$ cat config.mk
export PLATFORM = ihp-sg13g2
export DESIGN_NAME = pck_socket_arbiter
export DESIGN_NICKNAME = d
export VERILOG_FILES = /design/src/rtl/pck_socket_arbiter.sv
export SDC_FILE = /design/constraint.sdc
export NUM_CORES = 1
export LEC_CHECK = 0
export BUFFER_PORTS_ARGS = -buffer_cell sg13g2_buf_1
export CAP_MARGIN = 20
export CORE_UTILIZATION = 30
export CTS_BUF_LIST = sg13g2_buf_8
export DETAILED_ROUTE_END_ITERATION = 10
export PLACE_DENSITY = 0.59
export SETUP_SLACK_MARGIN = 0.4
export SLEW_MARGIN = 20
export SYNTH_ARGS = -nofsm -noshare
export SYNTH_HDL_FRONTEND = slang
export SYNTH_SLANG_ARGS = --single-unit
$ cat constraint.sdc
create_clock -name clk -period 1.7 [get_ports clk]
set_clock_uncertainty 0.15 [all_clocks]
set_input_delay 0.085 -clock clk [delete_from_list [all_inputs] [get_ports clk]]
set_output_delay 0.085 -clock clk [all_outputs]
set_load 0.05 [all_outputs]
$ cat src/rtl/pck_socket_arbiter.sv
`default_nettype none
// ============================================================================
// Module   : pck_socket_arbiter
// Purpose  : Round-robin arbiter that admits one complete frame at a time from
//            N_SRC upstream sockets. It pops FRAME_LEN words from the winner and
//            forwards them, tagged with the source index, to one module-side
//            output.
// Revision : 1.0 - initial release
// ============================================================================
module pck_socket_arbiter #(
  parameter int N_SRC      = 4,
  parameter int DATA_WIDTH = 8,
  parameter int FRAME_LEN  = 16,
  localparam int TAG_W     = (N_SRC > 1) ? $clog2(N_SRC) : 1
) (
  input  logic                        clk,
  input  logic                        rst,        // asynchronous, active-low
  input  logic [N_SRC-1:0]            src_full,
  input  logic [N_SRC-1:0]            src_dv,
  input  logic [N_SRC*DATA_WIDTH-1:0] src_data,
  output logic [N_SRC-1:0]            src_rd_en,
  input  logic                        out_empty,
  output logic [DATA_WIDTH-1:0]       out_data,
  output logic                        out_dv,
  output logic [TAG_W-1:0]            out_tag,
  output logic                        out_sof,
  output logic                        out_eof,
  output logic                        busy
);

  localparam int               CNT_W      = $clog2(FRAME_LEN + 1);
  localparam logic [CNT_W-1:0] C_LAST     = CNT_W'(FRAME_LEN - 1);
  localparam logic [CNT_W-1:0] C_FULL     = CNT_W'(FRAME_LEN);
  localparam logic [TAG_W-1:0] C_LAST_SRC = TAG_W'(N_SRC - 1);

  typedef enum logic [1:0] {
    ST_IDLE  = 2'd0,
    ST_READ  = 2'd1,
    ST_DRAIN = 2'd2
  } state_t;

  state_t                r_state;
  state_t                w_state_nxt;
  logic [TAG_W-1:0]      r_grant;
  logic [TAG_W-1:0]      r_last_grant;
  logic [TAG_W-1:0]      w_winner;
  logic [TAG_W-1:0]      w_scan_idx;
  logic                  w_found;
  logic                  w_start;
  logic                  w_dv;
  logic [DATA_WIDTH-1:0] w_sel_data;
  logic [CNT_W-1:0]      r_rd_cnt;
  logic [CNT_W-1:0]      r_dv_cnt;

  // Round-robin search: first full socket after the last grant, wrapping; the
  // last grant itself is considered last so a lone requester is still served.
  always_comb begin
    w_found    = 1'b0;
    w_winner   = r_last_grant;
    w_scan_idx = '0;
    for (int k = 1; k <= N_SRC; k++) begin
      w_scan_idx = TAG_W'((int'(r_last_grant) + k) % N_SRC);
      if (!w_found && src_full[w_scan_idx]) begin
        w_found  = 1'b1;
        w_winner = w_scan_idx;
      end
    end
  end

  // Select the granted socket's data word.
  always_comb begin
    w_sel_data = '0;
    for (int i = 0; i < N_SRC; i++) begin
      if (r_grant == TAG_W'(i)) w_sel_data = src_data[i*DATA_WIDTH +: DATA_WIDTH];
    end
  end

  // A frame is committed only from IDLE; stray or surplus dv is never accepted.
  assign w_start = (r_state == ST_IDLE) && out_empty && w_found;
  assign w_dv    = src_dv[r_grant] && (r_state != ST_IDLE) && (r_dv_cnt != C_FULL);

  // State register.
  always_ff @(posedge clk or negedge rst) begin
    if (!rst) r_state <= ST_IDLE;
    else      r_state <= w_state_nxt;
  end

  // Next-state logic; pop strobes decode from registered state and grant only.
  always_comb begin
    w_state_nxt = r_state;
    src_rd_en   = '0;
    busy        = (r_state != ST_IDLE);
    case (r_state)
      ST_IDLE: begin
        if (w_start) w_state_nxt = ST_READ;
      end
      ST_READ: begin
        src_rd_en[r_grant] = 1'b1;
        if (r_rd_cnt == C_LAST) w_state_nxt = ST_DRAIN;
      end
      ST_DRAIN: begin
        if (r_dv_cnt == C_FULL) w_state_nxt = ST_IDLE;
      end
      default: w_state_nxt = ST_IDLE;
    endcase
  end

  // Grant bookkeeping and pop/arrival counters, cleared on entry to READ.
  always_ff @(posedge clk or negedge rst) begin
    if (!rst) begin
      r_grant      <= '0;
      r_last_grant <= C_LAST_SRC;
      r_rd_cnt     <= '0;
      r_dv_cnt     <= '0;
    end else if (w_start) begin
      r_grant      <= w_winner;
      r_last_grant <= w_winner;
      r_rd_cnt     <= '0;
      r_dv_cnt     <= '0;
    end else begin
      if (r_state == ST_READ) r_rd_cnt <= r_rd_cnt + CNT_W'(1);
      if (w_dv)               r_dv_cnt <= r_dv_cnt + CNT_W'(1);
    end
  end

  // Single forwarding register stage toward the module.
  always_ff @(posedge clk or negedge rst) begin
    if (!rst) begin
      out_dv   <= 1'b0;
      out_data <= '0;
      out_tag  <= '0;
      out_sof  <= 1'b0;
      out_eof  <= 1'b0;
    end else begin
      out_dv   <= w_dv;
      out_data <= w_sel_data;
      out_tag  <= r_grant;
      out_sof  <= w_dv && (r_dv_cnt == '0);
      out_eof  <= w_dv && (r_dv_cnt == C_LAST);
    end
  end

endmodule
`default_nettype wire

==> results of run 1 <==
[per-layer routing]
layer,GRT usage [%],part of all wire (%)
Metal5,0,0
Metal4,0,0.037
Metal3,8.89,52
Metal2,10.3,48
[critical path: stages (launching register included)]
cell      delay, ps
dfrbpq_1        300
buf_4           200
nand2_1          70
nor2_1           60
buf_2           150
[placed cells by master (no fill, tap or decap), types with 2 or more instances in the layout]
cell      netlist  final
a21oi_1         4      4
and2_1          3      3
and3_1          2      2
buf_1           2     65
buf_2           2      4
buf_8           0      9
dfrbpq_1       29     29
inv_1           7     10
mux4_1          9      9
nand2_1         6      6
nand2b_1        4      4
nand3_1        10     10
nand4_1         4      4
nor2_1         10     10
nor3_1          4      4
o21ai_1         8      8
or2_1           2      2
xor2_1          3      3
[registers in the layout, indices dropped and copies added (netlist names)]
name,count
out_sof,1
r_dv_cnt,5
r_rd_cnt,5
r_state,2
out_tag,2
out_data,8
out_eof,1
r_grant,2
out_dv,1
r_last_grant,2
[stage by stage]
stage | cell area, um2 | total power, mW | hold WS [ps] | utilization (%)
floorplan | 2530 | 2.22 | 32.0 | -
finish | 3240 | 3.04 | 19.5 | 40.8
CTS | 3200 | 3.05 | 9.28 | 40.4
detailed placement | 2970 | 2.45 | 150 | 37.5
global placement | 2970 | 2.44 | 139 | 37.5
global route | 3240 | 3.19 | 14.2 | 40.8
[how the worst max path moves through the flow]
stage	start	endpoint	slack, ps
finish	r_grant[0]	src_rd_en[3]	500
global route	r_grant[0]	src_rd_en[1]	410
CTS	r_grant[0]	src_rd_en[1]	410
detailed placement	r_state[0]	r_last_grant[0]	480
global placement	r_state[1]	r_last_grant[0]	510
floorplan	r_grant[1]	src_rd_en[2]	410
[layout make-up]
type / count / area share [%]
sequential: 29 / 43.9
multi-input combinational: 79 / 31.7
timing repair buffer: 70 / 16.2
clock buffer: 9 / 6.56
inverter: 7 / 1.18
clock inverter: 3 / 0.505
[kinds of logic after synthesis]
logic type / after synthesis
AO/OA/AOI/OAI: 15
XOR/XNOR: 4
buffers and inverters: 12
flip-flops: 29
multiplexers: 10
AND/OR/NAND/NOR: 50
[power by group through the flow]
stage	Clock (mW)	Sequential (mW)	Combinational, mW
floorplan	0	1.63	0.588
global placement	0	1.45	0.998
detailed placement	0	1.45	0.998
CTS	0.606	1.44	1.00
global route	0.641	1.47	1.08
finish	0.597	1.44	1.01
[timing repair]
item                       4_1_cts  5_1_grt
setup endpoints to repair        2        5
pin swaps                        0        1
gates cloned                     0        0
resized for setup                1        4
setup buffers                    0        3
==> results by group, run 1 <==
Outcome
  – Outcome: finished clean

Timing
  – Fmax: 836 MHz
  – Final setup viols: 0
  – Final Max Tran Viols: 0
  – Worst slew margin: 89.9%
  – Post-route worst setup slack: 504 ps
  – Max-fanout violation count: 0
  – Final Cycle Share: 70.3%
  – Fin Setup TNS: 0 ps
  – Slew @ Worst Pin: 254 ps
  – RSZ-0062 raised after global routing: false
  – Min Tclk post-route: about 1200 ps
  – Fin. Hold Viols: 0

Cells and area
  – Non-Filler Instances: 197
  – Multi-input gate area: 1030 um2
  – # fillers: 484
  – # diodes: 0
  – Share of cells above drive strength 1: 8.63%
  – Area grow syn2layout: 27.8%
  – Final nets: 239
  – Reg area: around 1400 um2

Setup path
  – CP Capture Type: output port
  – Worst endpoint required time: 1460 ps
  – Worst reg2reg setup slack: between 500 and 600 ps
  – Arr. time, crit path: between 900 and 1000 ps
  – CP Launch Type: flip-flop
  – FF-to-FF path depth: 4
  – WS Path Type: reg -> out
  – Crit Reg-Reg Startpoint: r_grant[1]
  – Worst r2r dst: r_dv_cnt[0]
  – Worst Path Max Fanout: 8

Power
  – Sequential power share: 47.3%
  – Combinational share of power: 33.1%
  – Switching Share: 30.7%
  – P per Cell Area: 941 nW/um2
  – VDD IR max: 5000 uV
  – Clock power frac: 19.6%
  – Switching power: about 930 uW
  – Leakage: 313 nW
  – Int Pwr: 2.11 mW

Floorplan
  – IO Count: 61
  – Die Ht: 127 um
  – Die Span X: 127 um
  – Core Area: 7930 um2
  – Initial core utilization: 31.9%
  – Row count: 23
  – Tap cells: 0
  – Die area: 16100 um2

Logic synthesis
  – Yosys cell types: 28
  – Commonest cells in the netlist: dfrbpq_1 (29), nand3_1 (10), nor2_1 (10), mux4_1 (9), o21ai_1 (8)
  – Post-synthesis xor/xnor area fraction: between 2 and 2.5%
  – Synth Register Bits: 29
  – Largest family of logic cells by synthesized area: simple AND/OR/NAND/NOR gates
  – Syn Area/Cell: 21.1 um2
  – Simple-gate share of the synthesized area: approximately 18%
  – Yosys top cell area share: 56.1%
  – Synthesized area: 2530 um2
  – Synth Instances: 120
  – Ys flop type: dfrbpq_1
  – Area leader, netlist: dfrbpq_1
  – Synth warnings: 1
  – Post-synthesis sequential area ratio: 56.1%
  – Ranking of synthesized cells by area: dfrbpq_1 (56%), mux4_1 (14%), nand3_1 (3.6%)
  – Count leader, synth: dfrbpq_1
  – Compound-Gate Fraction of Synth Area: 5.95%
  – Post-synthesis mux area share: between 10 and 15%
  – Net Count, Synth: 163

Routing
  – Via density: approximately 5.5
  – Vias after detailed routing: between 1000 and 1500
  – DR WL Metal3: approximately 2800 um
  – Post-Route WL: about 5400 um
  – Drt drc: 0
  – Metal2 WL: 2600 um
  – Antenna viol nets, final: 0
  – WL Metal4: 2 um
  – Drt initial violations: 37
  – Mean routed wirelength per cell: 27.6 um
  – Router iterations before antenna repair: 4

Place
  – Dpl hpwl: between 4000 and 5000 um
  – Gpl congestion: around 0.52
  – DP Cell Count: 182
  – Pre-CTS WS: 484 ps
  – PortBufs: 60

Hold path
  – Worst hold path depth: 2
  – Hold Crit Start: src_data[5]
  – HP Class: in -> reg
  – Worst Hold End: out_data[5]

Flow run
  – Number of max-cap violations: 0

Global routing
  – Grt ovf: 0
  – Via count of the first global-routing pass: ~1200
  – Tot GR Track Use: 4.76%
  – First-pass GRT wire length: 7960 um
  – Initial antenna violation count: 0
  – Largest net degree at the start of global routing: 9

Clock network
  – CTS root buf: buf_8
  – # clock sinks: 29
  – Htree depth: 3
  – Clock slew at the register clock pins of the worst setup and hold paths: around 30 ps
  – Hold_buf cts: 0
  – Latest clock arrival within the worst-skew pair: between 150 and 200 ps
  – CTS max path bufs: 2
  – CTS tree: built
  – Cts bufs inserted: 9
(Power assumes the default switching activity.)
==> run 2, diff against run 1 <==
--- a/config.mk
+++ b/config.mk
@@ -10,7 +10,7 @@
 export CORE_UTILIZATION = 30
 export CTS_BUF_LIST = sg13g2_buf_8
 export DETAILED_ROUTE_END_ITERATION = 10
-export PLACE_DENSITY = 0.59
+export PLACE_DENSITY = 0.61
 export SETUP_SLACK_MARGIN = 0.4
 export SLEW_MARGIN = 20
 export SYNTH_ARGS = -nofsm -noshare
==> constraint.sdc (replaced) <==
create_clock -name clk -period 1.07 [get_ports clk]
set_clock_uncertainty 0.15 [all_clocks]
set_input_delay 0.0535 -clock clk [delete_from_list [all_inputs] [get_ports clk]]
set_output_delay 0.0535 -clock clk [all_outputs]
set_load 0.05 [all_outputs]
==> results by group, run 2 (same netlist as run 1, synthesis figures left out) <==
Floorplan
  – Die area: 16100 um2
  – Die Ht: 127 um
  – Row count: 23
  – Die Span X: 127 um
  – Core Area: approximately 8000 um2
  – Initial core utilization: a little under a third
  – Tap cells: 0
  – IO Count: 61

Clock network
  – Cts bufs inserted: 9
  – # clock sinks: 29
  – CTS max path bufs: 2
  – Clock slew at the register clock pins of the worst setup and hold paths: ~30 ps
  – CTS tree: built
  – CTS root buf: buf_8
  – Latest clock arrival within the worst-skew pair: 170 ps
  – Htree depth: 3

Timing
  – Final setup viols: 0
  – Final Cycle Share: 98.6%
  – Worst slew margin: 90.6%
  – WHS: -9.94 ps
  – RSZ-0062 raised after global routing: true
  – Fin. Hold Viols: 5
  – Fin Setup TNS: 0 ps
  – Max-fanout violation count: 0
  – Slew @ Worst Pin: between 200 and 250 ps
  – Post-route worst setup slack: 14.5 ps
  – Min Tclk post-route: 1060 ps
  – Fmax: 947 MHz
  – Final Max Tran Viols: 0

Cells and area
  – Final instance area: between 3000 and 4000 um2
  – Most common cell after layout, fill and taps aside: buf_1
  – # diodes: 0
  – Largest regs: out_data: 8 flops, r_dv_cnt: 5 flops, r_rd_cnt: 5 flops
  – Max reg flops: 8
  – Most frequent cells in the layout: buf_1 (55), buf_8 (33), dfrbpq_2 (18)
  – Share of cells above drive strength 1: a little under two fifths
  – Area grow syn2layout: 56.8%
  – Final nets: 261
  – Largest Register: out_data

Global routing
  – Tot GR Track Use: approximately 5.3%
  – Largest net degree at the start of global routing: 9
  – Grt ovf: 0
  – Via count of the first global-routing pass: 1290
  – First-pass GRT wire length: 8960 um
  – Initial antenna violation count: 0

Outcome
  – Outcome: finished with violations
  – Failing checks: negative hold slack

Power
  – Sequential power share: 40.4%
  – Combinational share of power: about 43%
  – P per Cell Area: around 1500 nW/um2
  – Leakage: 286 nW
  – VDD IR max: 12000 uV
  – Clock power frac: 16.5%
  – Switching Share: 29.4%
  – Int Pwr: 4.15 mW
  – Switching power: 1.73 mW

Place
  – Post-placement cell area: between 3000 and 4000 um2
  – Gpl congestion: 0.493
  – PortBufs: 60
  – Pre-CTS WS: -40.5 ps
  – Dpl hpwl: ~4500 um

Setup path
  – Worst reg2reg setup slack: between 10 and 15 ps
  – Worst endpoint required time: 970 ps
  – Worst Path Max Fanout: 4
  – CP Launch Type: flip-flop
  – CP Capture Type: flip-flop
  – WS Path Type: reg -> reg
  – Arr. time, crit path: 960 ps

Routing
  – Antenna viol nets, final: 0
  – Vias after detailed routing: ~1300
  – Drt drc: 0
  – Post-Route WL: 6040 um
  – Mean routed wirelength per cell: 27.1 um
  – Via density: around 5.7
  – Router iterations before antenna repair: 4
  – Drt initial violations: 50

Flow run
  – Number of max-cap violations: 0

Hold path
  – HP Class: in -> reg
[run 2: changes by cell type in the layout (fill, tap and decap cells not counted), sizes merged]
cell / before / now
inv: 10 / 14
buf: 79 / 101
[run 2: per-layer routing]
metal	vias to the layer above	wire length (um)	share of wire (%)	GRT usage, %
Metal1	665	-	-	-
Metal2	573	3430	57	14.4
Metal3	31	2470	41	7.54
Metal4	0	145	2.4	0.148
Metal5	-	0	0	0
[run 2: repair_timing]
item	in CTS	in global routing
pin swaps	18	5
endpoints found under the hold margin	6	6
setup buffers	12	1
cloned	0	0
endpoints found under the setup margin	46	46
resized for setup	78	18
[run 2: cell type report]
type | count | area [um2]
clock buffers | 9 | 212
inverters | 7 | 47.2
clock inverters | 7 | 38.1
multi-input cells | 79 | 1090
repair buffers | 92 | 1130
flip-flops and latches | 29 | 1450
fillers | 437 | 3960
[run 2: stage by stage]
stage | total power, mW | hold slack, ps | utilization (%) | std cells
floorplan | 3.67 | 0.508 | - | 120
global placement | 4.04 | 136 | 39.7 | 194
detailed placement | 4.04 | 137 | 39.7 | 194
CTS | 5.74 | -17.7 | 48.8 | 222
global route | 6.14 | -19.0 | 50.0 | 223
finish | 5.89 | -9.94 | 50.0 | 223
[run 2: worst paths after layout]
| check | from | to | depth (start not counted) |
|---|---|---|---|
| hold reg to reg | r_state[0] | r_state[1] | 1 |
| hold / removal | src_data[12] | out_data[4] | 2 |
| min in group asynchronous | rst | r_dv_cnt[0] | 1 |
| setup / recovery | r_grant[1] | r_dv_cnt[0] | 4 |
| setup reg to reg | r_grant[1] | r_dv_cnt[0] | 4 |
| max in group asynchronous | rst | r_rd_cnt[0] | 2 |
[run 2: worst max-delay path, cell delays in order, from the launching register on]
cell	delay, ps
dfrbpq_2	190
mux4_1	260
nand2_2	80
a21oi_2	90
mux2_1	170
[run 2: power groups by stage]
| stage | Combinational (mW) | Sequential [mW] | Clock (mW) |
|---|---|---|---|
| after floorplan | 1.06 | 2.62 | 0 |
| after global placement | 1.76 | 2.28 | 0 |
| after detailed placement | 1.76 | 2.28 | 0 |
| after CTS | 2.41 | 2.33 | 0.991 |
| after global routing | 2.68 | 2.41 | 1.05 |
| final | 2.53 | 2.38 | 0.973 |
==> run 3, diff against run 2 <==
--- a/config.mk
+++ b/config.mk
@@ -10,7 +10,8 @@
 export CORE_UTILIZATION = 30
 export CTS_BUF_LIST = sg13g2_buf_8
 export DETAILED_ROUTE_END_ITERATION = 10
-export PLACE_DENSITY = 0.61
+export MAX_ROUTING_LAYER = Metal4
+export PLACE_DENSITY = 0.59
 export SETUP_SLACK_MARGIN = 0.4
 export SLEW_MARGIN = 20
 export SYNTH_ARGS = -nofsm -noshare
==> constraint.sdc (replaced) <==
create_clock -name clk -period 1.1 [get_ports clk]
set_clock_uncertainty 0.15 [all_clocks]
set_input_delay 0.055 -clock clk [delete_from_list [all_inputs] [get_ports clk]]
set_output_delay 0.055 -clock clk [all_outputs]
set_load 0.05 [all_outputs]
==> results by group, run 3 (same netlist as run 1, synthesis figures left out) <==
Floorplan
  – Die Ht: roughly 130 um
  – Core Area: 7930 um2
  – Row count: 23
  – Die Span X: around 130 um
  – IO Count: 61
  – Initial core utilization: 31.9%
  – Die area: 16100 um2
  – Tap cells: 0

Routing
  – Via density: about 5.5
  – Mean routed wirelength per cell: 25.1 um
  – Router iterations before antenna repair: 3
  – Vias after detailed routing: around 1300
  – Drt drc: 0
  – Antenna viol nets, final: 0
  – Post-Route WL: 5880 um
  – Drt initial violations: 56

Place
  – DP Cell Count: 188
  – Dpl hpwl: 4330 um
  – Gpl congestion: about 0.65
  – PortBufs: 60

Global routing
  – GRT Metal4 Usage: 0%
  – Grt ovf: 0
  – First-pass GRT wire length: around 8800 um
  – Gr busiest metal: Metal2
  – Tot GR Track Use: 7.24%
  – Via count of the first global-routing pass: between 1000 and 1500
  – Metal3 Use GR: under 10%
  – Largest net degree at the start of global routing: 9
  – Initial antenna violation count: 0
  – Metal2 Track Usage GR: a little over an eighth

Setup path
  – Arr. time, crit path: 950 ps
  – CP Capture Type: flip-flop
  – WS Path Type: reg -> reg
  – Worst endpoint required time: 980 ps
  – CP Launch Type: flip-flop
  – Worst Path Max Fanout: 4

Timing
  – Final Max Tran Viols: 0
  – Min Tclk post-route: around 1100 ps
  – Final Cycle Share: 97.0%
  – Fmax: 937 MHz
  – Final setup viols: 0
  – WHS: -8.84 ps
  – Slew @ Worst Pin: 228 ps
  – Worst slew margin: roughly 91%
  – Fin. Hold Viols: 3
  – Max-fanout violation count: 0
  – RSZ-0062 raised after global routing: true

Power
  – P per Cell Area: 1420 nW/um2
  – Switching power: 1.68 mW
  – Leakage: 283 nW
  – Combinational share of power: between 40% and 50%
  – Clock power frac: between 10% and 20%
  – Design Power: 5.61 mW
  – Int Pwr: 3.93 mW
  – Sequential power share: 40.0%
  – Switching Share: 29.9%
  – VDD IR max: 10000 uV

Cells and area
  – Most common cell after layout, fill and taps aside: buf_1
  – Area grow syn2layout: 56.3%
  – Max reg flops: 8
  – Largest regs: out_data: 8 flops, r_dv_cnt: 5 flops, r_rd_cnt: 5 flops
  – # fillers: about 440
  – Largest Register: out_data
  – Most frequent cells in the layout: buf_1 (67), buf_8 (21), dfrbpq_1 (19)
  – Final core utilization: 49.9%
  – Non-Filler Instances: between 200 and 250
  – Share of cells above drive strength 1: between 30% and 40%
  – # diodes: 0
  – Final nets: 272

Hold path
  – HP Class: in -> reg

Clock network
  – CTS root buf: buf_8
  – Cts bufs inserted: 9
  – CTS tree: built
  – Clock slew at the register clock pins of the worst setup and hold paths: 30 ps
  – Htree depth: 3
  – CTS max path bufs: 2
  – # clock sinks: 29
  – Latest clock arrival within the worst-skew pair: ~170 ps

Outcome
  – Outcome: finished with violations
  – Failing checks: negative hold slack

Flow run
  – Number of max-cap violations: 0
[run 3: final timing paths]
check	startpoint	endpoint	slack, ps	cells after the start
min in group asynchronous	rst	r_dv_cnt[2]	100	1
setup reg to reg	r_grant[1]	r_dv_cnt[1]	30	4
hold reg to reg	r_grant[0]	out_tag[0]	90	0
max in group asynchronous	rst	r_rd_cnt[1]	540	2
hold / removal	src_data[11]	out_data[3]	-9	2
setup / recovery	r_grant[1]	r_dv_cnt[1]	30	4
[run 3: metal layers]
layer	up-vias	share of wire, %	wire length (um)
Metal5	-	0	0
Metal4	0	1.3	75
Metal3	20	41	2430
Metal2	582	57	3370
Metal1	687	-	-
[run 3: metrics by stage]
step           area (um2)  setup WS, ps  setup TNS [ps]
6_report             3960          33.0               0
3_3_place_gp         3110          51.0               0
2_1_floorplan        2630          99.4               0
4_1_cts              3690          47.0               0
3_5_place_dp         3110          31.5               0
5_1_grt              3960         -6.37           -6.37
[run 3: repair_timing]
action                                  4_1_cts  5_1_grt
endpoints found under the setup margin       45       45
gates cloned                                  0        0
resized for setup                            44       32
pin swaps                                    15       15
setup buffers                                19       11
hold endpoints to repair                      5        5
[run 3: power by group through the flow]
stage | registers, mW | clock network, mW | logic (mW)
floorplan | 2.55 | 0 | 1.03
global placement | 2.23 | 0 | 1.67
detailed placement | 2.23 | 0 | 1.68
CTS | 2.24 | 0.967 | 2.06
global route | 2.28 | 1.02 | 2.57
finish | 2.24 | 0.943 | 2.42
[run 3: layout make-up]
| class | count | area, um2 | area share [%] |
|---|---|---|---|
| multi-input cells | 79 | 1100 | 27.8 |
| flip-flops and latches | 29 | 1440 | 36.4 |
| clock inverters | 7 | 38.1 | 0.963 |
| inverters | 7 | 43.5 | 1.10 |
| clock buffers | 9 | 212 | 5.36 |
| repair buffers | 103 | 1120 | 28.4 |
[run 3: critical path: stages, from the launching register on]
cell and delay [ps]:
dfrbpq_2 190, mux4_1 260, buf_2 110, nand3_1 90, o21ai_1 130
